### config.mk
export PLATFORM = ihp-sg13g2
export DESIGN_NAME = clock_mode_controller
export DESIGN_NICKNAME = d
export VERILOG_FILES = /design/src/rtl/clock_mode_controller_pkg.sv /design/src/rtl/clock_mode_controller_cycle_counter.sv /design/src/rtl/clock_mode_controller.sv
export SDC_FILE = /design/constraint.sdc
export NUM_CORES = 1
export LEC_CHECK = 0
export ABC_AREA = 1
export ABC_CLOCK_PERIOD_IN_PS = 2400
export BUFFER_PORTS_ARGS = -buffer_cell sg13g2_buf_4
export CORE_AREA = 24 24 87 90
export DETAILED_ROUTE_END_ITERATION = 7
export DIE_AREA = 0 0 111 114
export GPL_TIMING_DRIVEN = 0
export SYNTH_ARGS = -nofsm -noshare
export SYNTH_HDL_FRONTEND = slang
export SYNTH_SLANG_ARGS = --single-unit
export TNS_END_PERCENT = 50
### constraint.sdc
create_clock -name base_clock -period 2.4 [get_ports base_clock]
set_input_delay 0.24 -clock base_clock [delete_from_list [all_inputs] [get_ports base_clock]]
set_output_delay 0.24 -clock base_clock [all_outputs]
set_load 0.01 [all_outputs]
### src/rtl/clock_mode_controller_pkg.sv
// Shared definitions for the clock mode sequencer: state encoding, default
// timing parameters and the Moore output decode.
package clock_mode_controller_pkg;

    typedef enum logic [2:0] {
        ST_SLOW       = 3'd0,
        ST_QUIESCE_UP = 3'd1,
        ST_LOCK_WAIT  = 3'd2,
        ST_FAST       = 3'd3,
        ST_QUIESCE_DN = 3'd4,
        ST_RELEASE    = 3'd5
    } state_e;

    localparam int DEF_LOCK_CYCLES = 64;
    localparam int DEF_SWITCH_GAP  = 4;

    typedef struct packed {
        logic halt;
        logic mult;
        logic sel;
        logic fast;
        logic busy;
    } ctrl_t;

    // Unused encodings decode to the safe SLOW pattern.
    function automatic ctrl_t decode_state(input state_e s);
        ctrl_t c;
        case (s)
            ST_SLOW:       c = '{halt: 1'b0, mult: 1'b0, sel: 1'b0, fast: 1'b0, busy: 1'b0};
            ST_QUIESCE_UP: c = '{halt: 1'b1, mult: 1'b0, sel: 1'b0, fast: 1'b0, busy: 1'b1};
            ST_LOCK_WAIT:  c = '{halt: 1'b1, mult: 1'b1, sel: 1'b0, fast: 1'b0, busy: 1'b1};
            ST_FAST:       c = '{halt: 1'b0, mult: 1'b1, sel: 1'b1, fast: 1'b1, busy: 1'b0};
            ST_QUIESCE_DN: c = '{halt: 1'b1, mult: 1'b1, sel: 1'b1, fast: 1'b0, busy: 1'b1};
            ST_RELEASE:    c = '{halt: 1'b1, mult: 1'b1, sel: 1'b0, fast: 1'b0, busy: 1'b1};
            default:       c = '{halt: 1'b0, mult: 1'b0, sel: 1'b0, fast: 1'b0, busy: 1'b0};
        endcase
        return c;
    endfunction

endpackage

### src/rtl/clock_mode_controller_cycle_counter.sv
// Up-counter with synchronous clear/enable and a compare against a runtime
// limit; shared between the lock wait and the release gap.
module cycle_counter #(
    parameter int CNT_W = 8
) (
    input  logic             clk,
    input  logic             reset_n,
    input  logic             clr,
    input  logic             en,
    input  logic [CNT_W-1:0] limit,
    output logic [CNT_W-1:0] count,
    output logic             terminal
);

    logic [CNT_W-1:0] cnt_r;

    // Count register: clear has priority over enable.
    always_ff @(posedge clk) begin
        if (!reset_n) begin
            cnt_r <= {CNT_W{1'b0}};
        end else if (clr) begin
            cnt_r <= {CNT_W{1'b0}};
        end else if (en) begin
            cnt_r <= cnt_r + {{(CNT_W-1){1'b0}}, 1'b1};
        end else begin
            cnt_r <= cnt_r;
        end
    end

    assign count    = cnt_r;
    assign terminal = (cnt_r == limit);

endmodule

### src/rtl/clock_mode_controller.sv
// Clock mode sequencer: halts the core, brings the multiplier up to lock,
// then switches the core clock; reverses the order on the way down.
import clock_mode_controller_pkg::*;

module clock_mode_controller #(
    parameter int LOCK_CYCLES = DEF_LOCK_CYCLES,
    parameter int SWITCH_GAP  = DEF_SWITCH_GAP,
    parameter int CNT_W       = 8
) (
    input  logic base_clock,
    input  logic reset_n,
    input  logic mode_req,
    input  logic core_idle,
    input  logic pll_lock,
    output logic core_halt,
    output logic multiply,
    output logic clk_sel,
    output logic mode_fast,
    output logic busy,
    output logic lock_fault
);

    state_e           state_r;
    state_e           next_state_s;
    ctrl_t            ctrl_r;
    logic             fault_r;
    logic             fault_set_s;
    logic             fault_clr_s;
    logic             cnt_clr_s;
    logic             cnt_en_s;
    logic             terminal_s;
    logic [CNT_W-1:0] limit_s;
    logic [CNT_W-1:0] count_s;

    cycle_counter #(.CNT_W(CNT_W)) u_cnt (
        .clk      (base_clock),
        .reset_n  (reset_n),
        .clr      (cnt_clr_s),
        .en       (cnt_en_s),
        .limit    (limit_s),
        .count    (count_s),
        .terminal (terminal_s)
    );

    // Next-state, lock fault set/clear and counter control.
    always_comb begin
        next_state_s = state_r;
        fault_set_s  = 1'b0;
        case (state_r)
            ST_SLOW: begin
                if (mode_req && !fault_r) next_state_s = ST_QUIESCE_UP;
                else                      next_state_s = ST_SLOW;
            end
            ST_QUIESCE_UP: begin
                if (core_idle)     next_state_s = ST_LOCK_WAIT;
                else if (!mode_req) next_state_s = ST_SLOW;
                else               next_state_s = ST_QUIESCE_UP;
            end
            ST_LOCK_WAIT: begin
                if (terminal_s) begin
                    if (pll_lock) begin
                        next_state_s = ST_FAST;
                    end else begin
                        next_state_s = ST_RELEASE;
                        fault_set_s  = 1'b1;
                    end
                end else begin
                    next_state_s = ST_LOCK_WAIT;
                end
            end
            ST_FAST: begin
                if (!pll_lock) begin
                    next_state_s = ST_QUIESCE_DN;
                    fault_set_s  = 1'b1;
                end else if (!mode_req) begin
                    next_state_s = ST_QUIESCE_DN;
                end else begin
                    next_state_s = ST_FAST;
                end
            end
            ST_QUIESCE_DN: begin
                if (core_idle) next_state_s = ST_RELEASE;
                else           next_state_s = ST_QUIESCE_DN;
            end
            ST_RELEASE: begin
                if (terminal_s) next_state_s = ST_SLOW;
                else            next_state_s = ST_RELEASE;
            end
            default: next_state_s = ST_SLOW;
        endcase
    end

    assign fault_clr_s = (state_r == ST_SLOW) && !mode_req;
    assign cnt_en_s    = (state_r == ST_LOCK_WAIT) || (state_r == ST_RELEASE);
    // Every state change restarts the count so each counted phase begins at 0.
    assign cnt_clr_s   = (next_state_s != state_r);
    assign limit_s     = (state_r == ST_RELEASE) ? CNT_W'(SWITCH_GAP - 1)
                                                 : CNT_W'(LOCK_CYCLES - 1);

    // State register.
    always_ff @(posedge base_clock) begin
        if (!reset_n) state_r <= ST_SLOW;
        else          state_r <= next_state_s;
    end

    // Outputs registered from the next-state decode so they track state_r exactly.
    always_ff @(posedge base_clock) begin
        if (!reset_n) ctrl_r <= decode_state(ST_SLOW);
        else          ctrl_r <= decode_state(next_state_s);
    end

    // Sticky lock fault; only a deasserted request in SLOW clears it.
    always_ff @(posedge base_clock) begin
        if (!reset_n)         fault_r <= 1'b0;
        else if (fault_set_s) fault_r <= 1'b1;
        else if (fault_clr_s) fault_r <= 1'b0;
        else                  fault_r <= fault_r;
    end

    assign core_halt  = ctrl_r.halt;
    assign multiply   = ctrl_r.mult;
    assign clk_sel    = ctrl_r.sel;
    assign mode_fast  = ctrl_r.fast;
    assign busy       = ctrl_r.busy;
    assign lock_fault = fault_r;

endmodule

==> impl_metrics.toml, run 1 <==
[status]
outcome = "completed"

[clocking]
cts_sinks = 16
cts_setup_buffers = 0
htreeDepth = 2
cts_root_buffer = "buf_2"
cts_tree = "done"
cts.repair.resized = 0
clkLatencyLatePin_ns = 0.18
cts_max_path_buffers = 2
cts_made_buffers = 5
path_clk_slew_ns = 0.04
cts_hold_buf = 0

[sta]
drv_fanout = 0
relSlewSlack = 0.8685
fin_crit_ns = 1.348
max_freq_mhz = 741.7
hold_viol_final = 0
rsz0062_at_grt = "false"
finalCritPeriodShare = 0.5618
worstMarginPinSlew_ns = 0.3297
setup-violations-final = 0
fin_tns_setup_ns = 0
clock_skew_ns = 0.003906
maxSlewViolCount = 0
holdWs_ns = 0.2509

[pwr]
irDropWorstVdd_uv = 1374
powerDensity_nw_per_um2 = 253.8
power_leakage_nw = 114.8

[critical_path]
worstPathArrival_ns = 1.40
worstSetupEndpointType = "flop"
slowest_stage = "dfrbpq_1"
cp_num_buf_inv = 0
cp_slowest_stage_delay_ns = 0.28
path_cells = "nand2_2 -> nor2_2 -> a21oi_2 -> nor3_2 -> nand2b_2 -> xnor2_1 -> nor3_1"
startpoint_type = "flop"
cp_max_fo = 8
crit_family = "simple AND/OR/NAND/NOR gates"
required_ns = 2.45
crit_type = "flop to flop"

[route]
metal3_length_mm = 1.129
via_per_inst = 5.232
drt_wl_total_mm = 2.518
ant_nets = 0
routed-wl-metal4_um = 45
vias = 790
dr.pass1.iters = 4
metal2Wirelength_mm = 1.343
remaining_drc_errors = 0
wl_per_cell_um = 16.68
drt_iter0_drc = 39

[floorplan]
fp.dieW_um = 111
core_um2 = 3803
start_util = 0.4618
tapCellCount = 0
die_h_um = 114
io_pins = 11
die-area_um2 = 12650
num_rows = 16

[final_layout]
n_antenna_cell = 0
multi_input_area_um2 = 807.4
postLayoutCoreUtil = 0.5406
seq_area_um2 = 783.8
drive_above_1_share = 0.2517
fill_cells = 231
area_growth_syn_to_layout_pct = 17.05
fin_nets = 158

[synth]
ys.flop_type = "dfrbpq_1"
synthMuxAreaShare = 0
yosys.area.top_type = "dfrbpq_1"
synth-simple-area-share = 0.3512
yosysUniqueCellTypes = 25
synthesis.area_um2 = 1756
yosys-top-cells-area = "dfrbpq_1, nand2_1, nor3_1, inv_1, nand3_1"
synth_comb_area_leader = "simple AND/OR/NAND/NOR gates"
synth_top_area_frac = 0.4463
ys_seq_elements = 16
synth_cells = 121
synth_seq_area_share = 0.4463
yosys_warnings = 1
syn_avg_cell_area_um2 = 14.52
synth_compound_area_frac = 0.05060
synth-xor-area-share = 0.05785

[run]
drv_cap = 0

[global_routing]
grt_use_total = 0.03196
grt_max_degree = 9
antenna_found_initial = 0
grt-ovfl-total = 0
grt_pass1_wl_mm = 4.334
grt_pass1_vias = 793

[hold_path]
holdCritPathClass = "primary input to flop"

[place]
gp_congestion = 0.4767
dpl.hpwl_mm = 2.083
place.port_buffers = 10
==> path summary, 6_finish.rpt <==
kind                                      from              to  slack [ns]  cells past startpoint
worst min-delay path                   reset_n       mode_fast        0.25                      3
worst max-delay path                state_r[0]  u_cnt.count[7]        1.05                      7
worst min register to register  u_cnt.count[7]  u_cnt.count[7]        0.36                      2
worst max register to register      state_r[0]  u_cnt.count[7]        1.05                      7
==> worst register-to-register path, stage delays in order (launching register included) <==
cell and delay [ns]:
dfrbpq_1 0.28, nand2_2 0.10, nor2_2 0.11, a21oi_2 0.07
nor3_2 0.13, nand2b_2 0.14, xnor2_1 0.28, nor3_1 0.11
==> stage by stage <==
stage	area, um2	instances	total power, W	setup slack, ns
final	2056	151	0.0005217	1.052
after global routing	2056	151	0.0005436	0.9444
after CTS	2056	151	0.0005267	1.047
after detailed placement	2010	146	0.0004321	1.070
after global placement	2010	146	0.0004310	1.076
after floorplan	1865	136	0.0004122	1.283
==> report_power, final <==
part           switching, W  internal, W
logic             0.0000311    0.0000219
registers        0.00000474     0.000369
clock network     0.0000539    0.0000411
==> cell usage in the layout (no fill, tap or decap), types with 2 or more instances in the layout <==
cell type,instances
nor2_2,4
nand2b_2,2
nor2b_1,4
inv_1,16
nor3_1,11
nor3_2,4
buf_4,10
nor2_1,7
buf_2,6
a21oi_1,5
tiehi,16
nand2_1,14
dfrbpq_1,16
nand3_1,8
inv_4,2
nand4_1,4
xnor2_1,5
xor2_1,2
o21ai_1,2
nand2_2,6
inv_2,2
==> cell families (layout without fill, tap and decap cells) <==
logic type                Yosys count  after routing
and+or+nand+nor                    65             65
buffers and inverters              23             38
DFF                                16             16
other                               1             16
xor gates and xnor gates            7              7
AOI/OAI and AO/OA                   9              9
==> cell usage after synthesis, types with 4 or more instances <==
library cell	count
dfrbpq_1	16
nand3_1	8
a21oi_1	5
nand2_2	6
nand4_1	4
nor3_2	4
nor2_1	7
xnor2_1	5
nand2_1	14
nor3_1	11
nor2_2	4
nor2b_1	4
inv_1	16
==> area by class of cell <==
cell class                 instances  share of cell area
buffer                             2            0.007943
clock buffer                       5             0.02207
inverter                          21             0.06884
multi-input combinational         81              0.3928
sequential                        16              0.3813
tie                               16             0.05649
timing repair buffer              10             0.07061
==> registers in the layout (all words and copies together), names as in the netlist <==
register and count:
clk_sel 1, core_halt 1, lock_fault 1, mode_fast 1
multiply 1, state_r 3, u_cnt.count 8
==> per-layer routing <==
layer   GRT usage  up-vias  share of wire
Metal5          0        -              0
Metal2    0.08137      335           0.53
Metal1          -      444              -
Metal3    0.05058       11           0.45
Metal4          0        0          0.018
Note: power is estimated with default switching activity, not from simulation.
==> inputs of run 2 (changes only) <==
- ABC_CLOCK_PERIOD_IN_PS: 2400 -> 1300
- clock period: 2.4 -> 1.3 ns (I/O delays scaled with it)
==> run 2 against run 1 <==
Combinational power rose by 130%. Non-clock buffer count rose by 8. Register-to-register slack got worse by 0.96 ns. Maximum frequency rose by 12%. Via count rose by 5.3%. Utilization rose by 2.6 points. Die area did not move. Largest cell class unchanged. Highest routed layer unchanged.
==> impl_metrics.toml, run 2 (synthesized netlist as in run 1, its figures left out) <==
[global_routing]
grt_pass1_wl_mm = 4.435
grt_use_total = 0.03270
grt_max_degree = 9
antenna_found_initial = 0
grt-ovfl-total = 0
grt_pass1_vias = 812

[floorplan]
die-area_um2 = 12650
tapCellCount = 0
die_h_um = 114
core_um2 = 3803
start_util = 0.4618
io_pins = 11
num_rows = 16
fp.dieW_um = 111

[route]
remaining_drc_errors = 0
wl_per_cell_um = 17.23
drt_wl_total_mm = 2.739
dr.pass1.iters = 4
vias = 832
drt_iter0_drc = 49
ant_nets = 0
via_per_inst = 5.233

[critical_path]
cp_num_buf_inv = 2
cp_max_fo = 8
path_cells = "buf_1 -> nand3_1 -> nor3_2 -> nor2_1 -> nand2_1 -> nor2_2 -> nand2b_2 -> xnor2_1 -> buf_8 -> nor3_1"
worstSetupEndpointType = "flop"
slowest_stage = "dfrbpq_2"
crit_type = "flop to flop"
required_ns = 1.34
startpoint_type = "flop"
worstPathArrival_ns = 1.25
cp_slowest_stage_delay_ns = 0.23
crit_family = "simple AND/OR/NAND/NOR gates"

[pwr]
netSwitchingFraction = 0.1719
pwr-share-clk = 0.175
p_seq_frac = 0.702
irDropWorstVdd_uv = 3802
switchingPower_w = 0.0001692
power_leakage_nw = 111.1
powerDensity_nw_per_um2 = 457.1
comb_power_share = 0.123
p_int_w = 0.0008151

[place]
place.port_buffers = 10
gp_congestion = 0.4767
post-place-ws_ns = -0.02992
place_area_um2 = 2010
dp_cells = 146
dpl.hpwl_mm = 2.083

[final_layout]
largest_reg_flops = 8
area_growth_syn_to_layout_pct = 22.62
fin_area_um2 = 2154
postLayoutCoreUtil = 0.5663
n_antenna_cell = 0
drive_above_1_share = 0.2893
layout_common_cells = "inv_1, tiehi, nand2_1"
fin_nets = 166
fill_cells = 223
layoutNonFillerInstCount = 159

[status]
outcome = "completed"

[sta]
timing.final.ws_setup_ns = 0.09289
maxSlewViolCount = 0
drv_fanout = 0
holdWs_ns = 0.1480
relSlewSlack = 0.9274
worstMarginPinSlew_ns = 0.1820
max_freq_mhz = 828.4
clock_skew_ns = 0.003861
finalCritPeriodShare = 0.9285
hold_viol_final = 0
setup-violations-final = 0
fin_crit_ns = 1.207

[clocking]
htreeDepth = 2
cts_made_buffers = 5
cts_max_path_buffers = 2
clkLatencyLatePin_ns = 0.18
path_clk_slew_ns = 0.05
cts_root_buffer = "buf_2"
cts_tree = "done"
cts_hold_buf = 0
cts_sinks = 16

[hold_path]
holdCritPathClass = "primary input to flop"

[run]
drv_cap = 0
run 2: cell types whose count changed in the layout (fill, tap and decap cells not counted), sizes merged:
| cell | before | now |
|---|---|---|
| buf | 17 | 25 |
run 2: power by group through the flow:
stage | Sequential, W | Combinational, W | Clock, W
after floorplan | 0.000699 | 0.0000618 | 0
after global routing | 0.000690 | 0.000134 | 0.000203
after CTS | 0.000689 | 0.000113 | 0.000184
after global placement | 0.000699 | 0.0000968 | 0
final | 0.000691 | 0.000121 | 0.000173
after detailed placement | 0.000699 | 0.0000986 | 0
run 2: layout make-up:
cell class | instances | area (um2) | share of cell area
flip-flops and latches | 16 | 794.7 | 0.3690
multi-input cells | 81 | 814.7 | 0.3783
plain buffers | 2 | 21.77 | 0.01011
repair buffers | 18 | 219.5 | 0.1019
tie cells | 16 | 116.1 | 0.05392
clock buffers | 5 | 45.36 | 0.02106
inverters | 21 | 141.5 | 0.06571
run 2: per-stage QoR:
step                total power (W)  setup TNS, ns
floorplan                 0.0007609              0
global placement          0.0007956       -0.05935
detailed placement        0.0007976        -0.1231
CTS                       0.0009860              0
global route               0.001028       -0.04133
finish                    0.0009844              0
run 2: path summary, 6_finish.rpt:
kind                                startpoint             end  slack, ns  cells past startpoint
worst min register to register  u_cnt.count[3]  u_cnt.count[3]       0.34                      2
worst min-delay path                   reset_n       mode_fast       0.15                      3
worst max-delay path                state_r[1]  u_cnt.count[7]       0.09                     10
worst max register to register      state_r[1]  u_cnt.count[7]       0.09                     10
run 2: routing by layer:
layer	wire [um]	track usage
Metal5	0	0
Metal4	97	0
Metal2	1475	0.08446
Metal3	1165	0.05087
run 2: timing repair:
| item | in CTS | in global routing |
|---|---|---|
| setup buffers | 1 | 7 |
| pin swaps | 1 | 4 |
| setup endpoints to repair | 8 | 11 |
| resized for setup | 0 | 8 |
run 2: worst min-delay path, delay by kind of cell:
kind,cells,cell delay [ns]
buf+inv,1,0.06
simple gates,2,0.10
==> inputs of run 3 (changes only) <==
- ABC_AREA: 1 -> default
- PLACE_DENSITY: default -> 0.66
==> run 3 against run 2 <==
Global-route usage increased by 1.1 points. Die area unchanged. Design area up 9.7%. Cell count up 7.5%. Non-clock buffer count is 19 higher. Clock-buffer cell count did not move. Utilization up 5.5 points. Maximum frequency shrank 3.1%. Power rose by 0.86%. Register-to-register slack got worse by 0.04 ns. Critical path type unchanged. Critical endpoint is now u_cnt.count[5].
==> impl_metrics.toml, run 3 <==
[pwr]
pwr-share-clk = 0.188
p_int_w = 0.0008135
netSwitchingFraction = 0.1805
power_leakage_nw = 101.3
p_seq_frac = 0.693
comb_power_share = 0.120
switchingPower_w = 0.0001792
power_w = 0.0009929
irDropWorstVdd_uv = 5287
powerDensity_nw_per_um2 = 420.3

[floorplan]
tapCellCount = 0
fp.dieW_um = 111
die_h_um = 114
num_rows = 16
io_pins = 11
start_util = 0.4752
core_um2 = 3803
die-area_um2 = 12650

[sta]
worstMarginPinSlew_ns = 0.2342
max_freq_mhz = 802.7
timing.final.ws_setup_ns = 0.05415
finalCritPeriodShare = 0.9583
clock_skew_ns = 0.008420
maxSlewViolCount = 0
rsz0062_at_grt = "true"
setup-violations-final = 0
hold_viol_final = 0
fin_crit_ns = 1.246
drv_fanout = 0
relSlewSlack = 0.9066

[critical_path]
worstPathArrival_ns = 1.29
startpoint_type = "flop"
required_ns = 1.34
cp_max_fo = 8
worstSetupEndpointType = "flop"
crit_type = "flop to flop"

[global_routing]
grt-busiest-layer = "Metal2"
grt_use_metal4 = 0.004628
grt_use_metal2 = 0.1107
metal3_usage = 0.06536
grt_max_degree = 9
grt_pass1_wl_mm = 6.012
antenna_found_initial = 0
grt-ovfl-total = 0
grt_use_total = 0.04347
grt_pass1_vias = 1021

[clocking]
cts_max_path_buffers = 2
cts_tree = "done"
cts_made_buffers = 5
path_clk_slew_ns = 0.05
clkLatencyLatePin_ns = 0.19
cts_root_buffer = "buf_2"
cts_sinks = 16
htreeDepth = 2

[hold_path]
holdCritPathClass = "primary input to flop"

[synth]
syn_avg_cell_area_um2 = 15.31
synth_seq_area_share = 0.4338
ys.flop_type = "dfrbpq_1"
synthesis.area_um2 = 1807
yosys.area.top_type = "dfrbpq_1"
ys_seq_elements = 16
yosys-top-cells-area = "dfrbpq_1, a221oi_1, o21ai_1, nand2_1, nand3_1"
synth_top_area_frac = 0.4338
yosysUniqueCellTypes = 30
yosys_warnings = 1
synth_common_cells = "dfrbpq_1, o21ai_1, a221oi_1, nand2_1, nor2_1"
post-synth-top-count-cell = "dfrbpq_1"
synth_cells = 118

[final_layout]
fin_nets = 178
drive_above_1_share = 0.2515
final_common_cell = "buf_1"
area_growth_syn_to_layout_pct = 30.72
seq_area_um2 = 796.5
largest_reg_flops = 8
fill_cells = 206
layout_common_cells = "buf_1, tiehi, buf_4"
n_antenna_cell = 0
multi_input_area_um2 = 950.7

[route]
via_per_inst = 6.386
drt_wl_total_mm = 3.777
remaining_drc_errors = 0
dr.pass1.iters = 4
ant_nets = 0
vias = 1092
drt_iter0_drc = 96
wl_per_cell_um = 22.09

[place]
place.port_buffers = 10
gp_congestion = 0.4941
post-place-ws_ns = -0.2983
dpl.hpwl_mm = 2.594

[run]
drv_cap = 0

[status]
outcome = "completed"
==> run 3: cell count changes in the layout (fill, tap and decap cells not counted), sizes merged, moves of 5 or more <==
cell,previous run,this run
a221oi,0,10
buf,25,44
inv,21,6
nand2,20,10
nor3,15,6
o21ai,2,11
or3,0,5
xnor2,5,0
==> run 3: power groups by stage <==
stage	Combinational (W)	Clock, W	Sequential [W]
finish	0.000119	0.000186	0.000688
global route	0.000130	0.000212	0.000687
floorplan	0.0000585	0	0.000696
global placement	0.0000956	0	0.000695
CTS	0.000108	0.000191	0.000684
detailed placement	0.0000999	0	0.000694
==> run 3: critical path: stages (launching register included) <==
cell and delay (ns):
dfrbpq_2 0.23, nand4_1 0.12, buf_2 0.11, nor3_2 0.11, a22oi_1 0.13, a21o_1 0.14, buf_4 0.09, a221oi_1 0.17
==> run 3: final cells by class <==
type                            instances  share of cell area
Multi-Input combinational cell         89              0.4025
Buffer                                  4             0.01920
Clock buffer                            5             0.01920
Sequential cell                        16              0.3372
Tie cell                               16             0.04916
Inverter                                6             0.01459
Timing Repair Buffer                   35              0.1582
==> run 3: cell families (layout without fill, tap and decap cells) <==
group / count (synthesis) / count (layout) / synth area share
and+or+nand+nor: 57 / 57 / 0.3072
AOI/OAI and AO/OA: 30 / 30 / 0.1877
DFF: 16 / 16 / 0.4338
buffers and inverters: 12 / 50 / 0.04920
other: 1 / 16 / 0.004016
xor gates and xnor gates: 1 / 1 / 0.008033
muxes: 1 / 1 / 0.01004
==> run 3: layer usage <==
layer | wire length, um | share of wire
Metal2 | 1787 | 0.47
Metal3 | 1635 | 0.43
Metal5 | 0 | 0
Metal4 | 354 | 0.094
==> run 3: worst paths after layout <==
path | cells after the start | endpoint | startpoint | slack [ns]
worst max-delay path | 7 | u_cnt.count[5] | u_cnt.count[3] | 0.05
worst min-delay path | 3 | multiply | reset_n | 0.22
worst max register to register | 7 | u_cnt.count[5] | u_cnt.count[3] | 0.05
worst min register to register | 2 | u_cnt.count[2] | u_cnt.count[2] | 0.36
==> run 3: per-stage QoR <==
stage                       util  TNS (ns)  instance area, um2  std cells  hold slack (ns)
after global routing      0.6212   -0.1353                2362        171           0.2242
after floorplan                -         0                1916        133           0.2924
after detailed placement  0.5477    -1.626                2083        146           0.3512
final                     0.6212         0                2362        171           0.2166
after global placement    0.5420   -0.7898                2061        143           0.3341
after CTS                 0.5859         0                2228        161           0.2025
==> run 3: what timing repair did <==
item | in CTS | in global routing
setup endpoints to repair | 9 | 13
setup buffers | 11 | 11
endpoints found under the hold margin | 0 | 0
pin swaps | 7 | 11
hold buffers | 0 | 0
gates resized for setup | 8 | 17
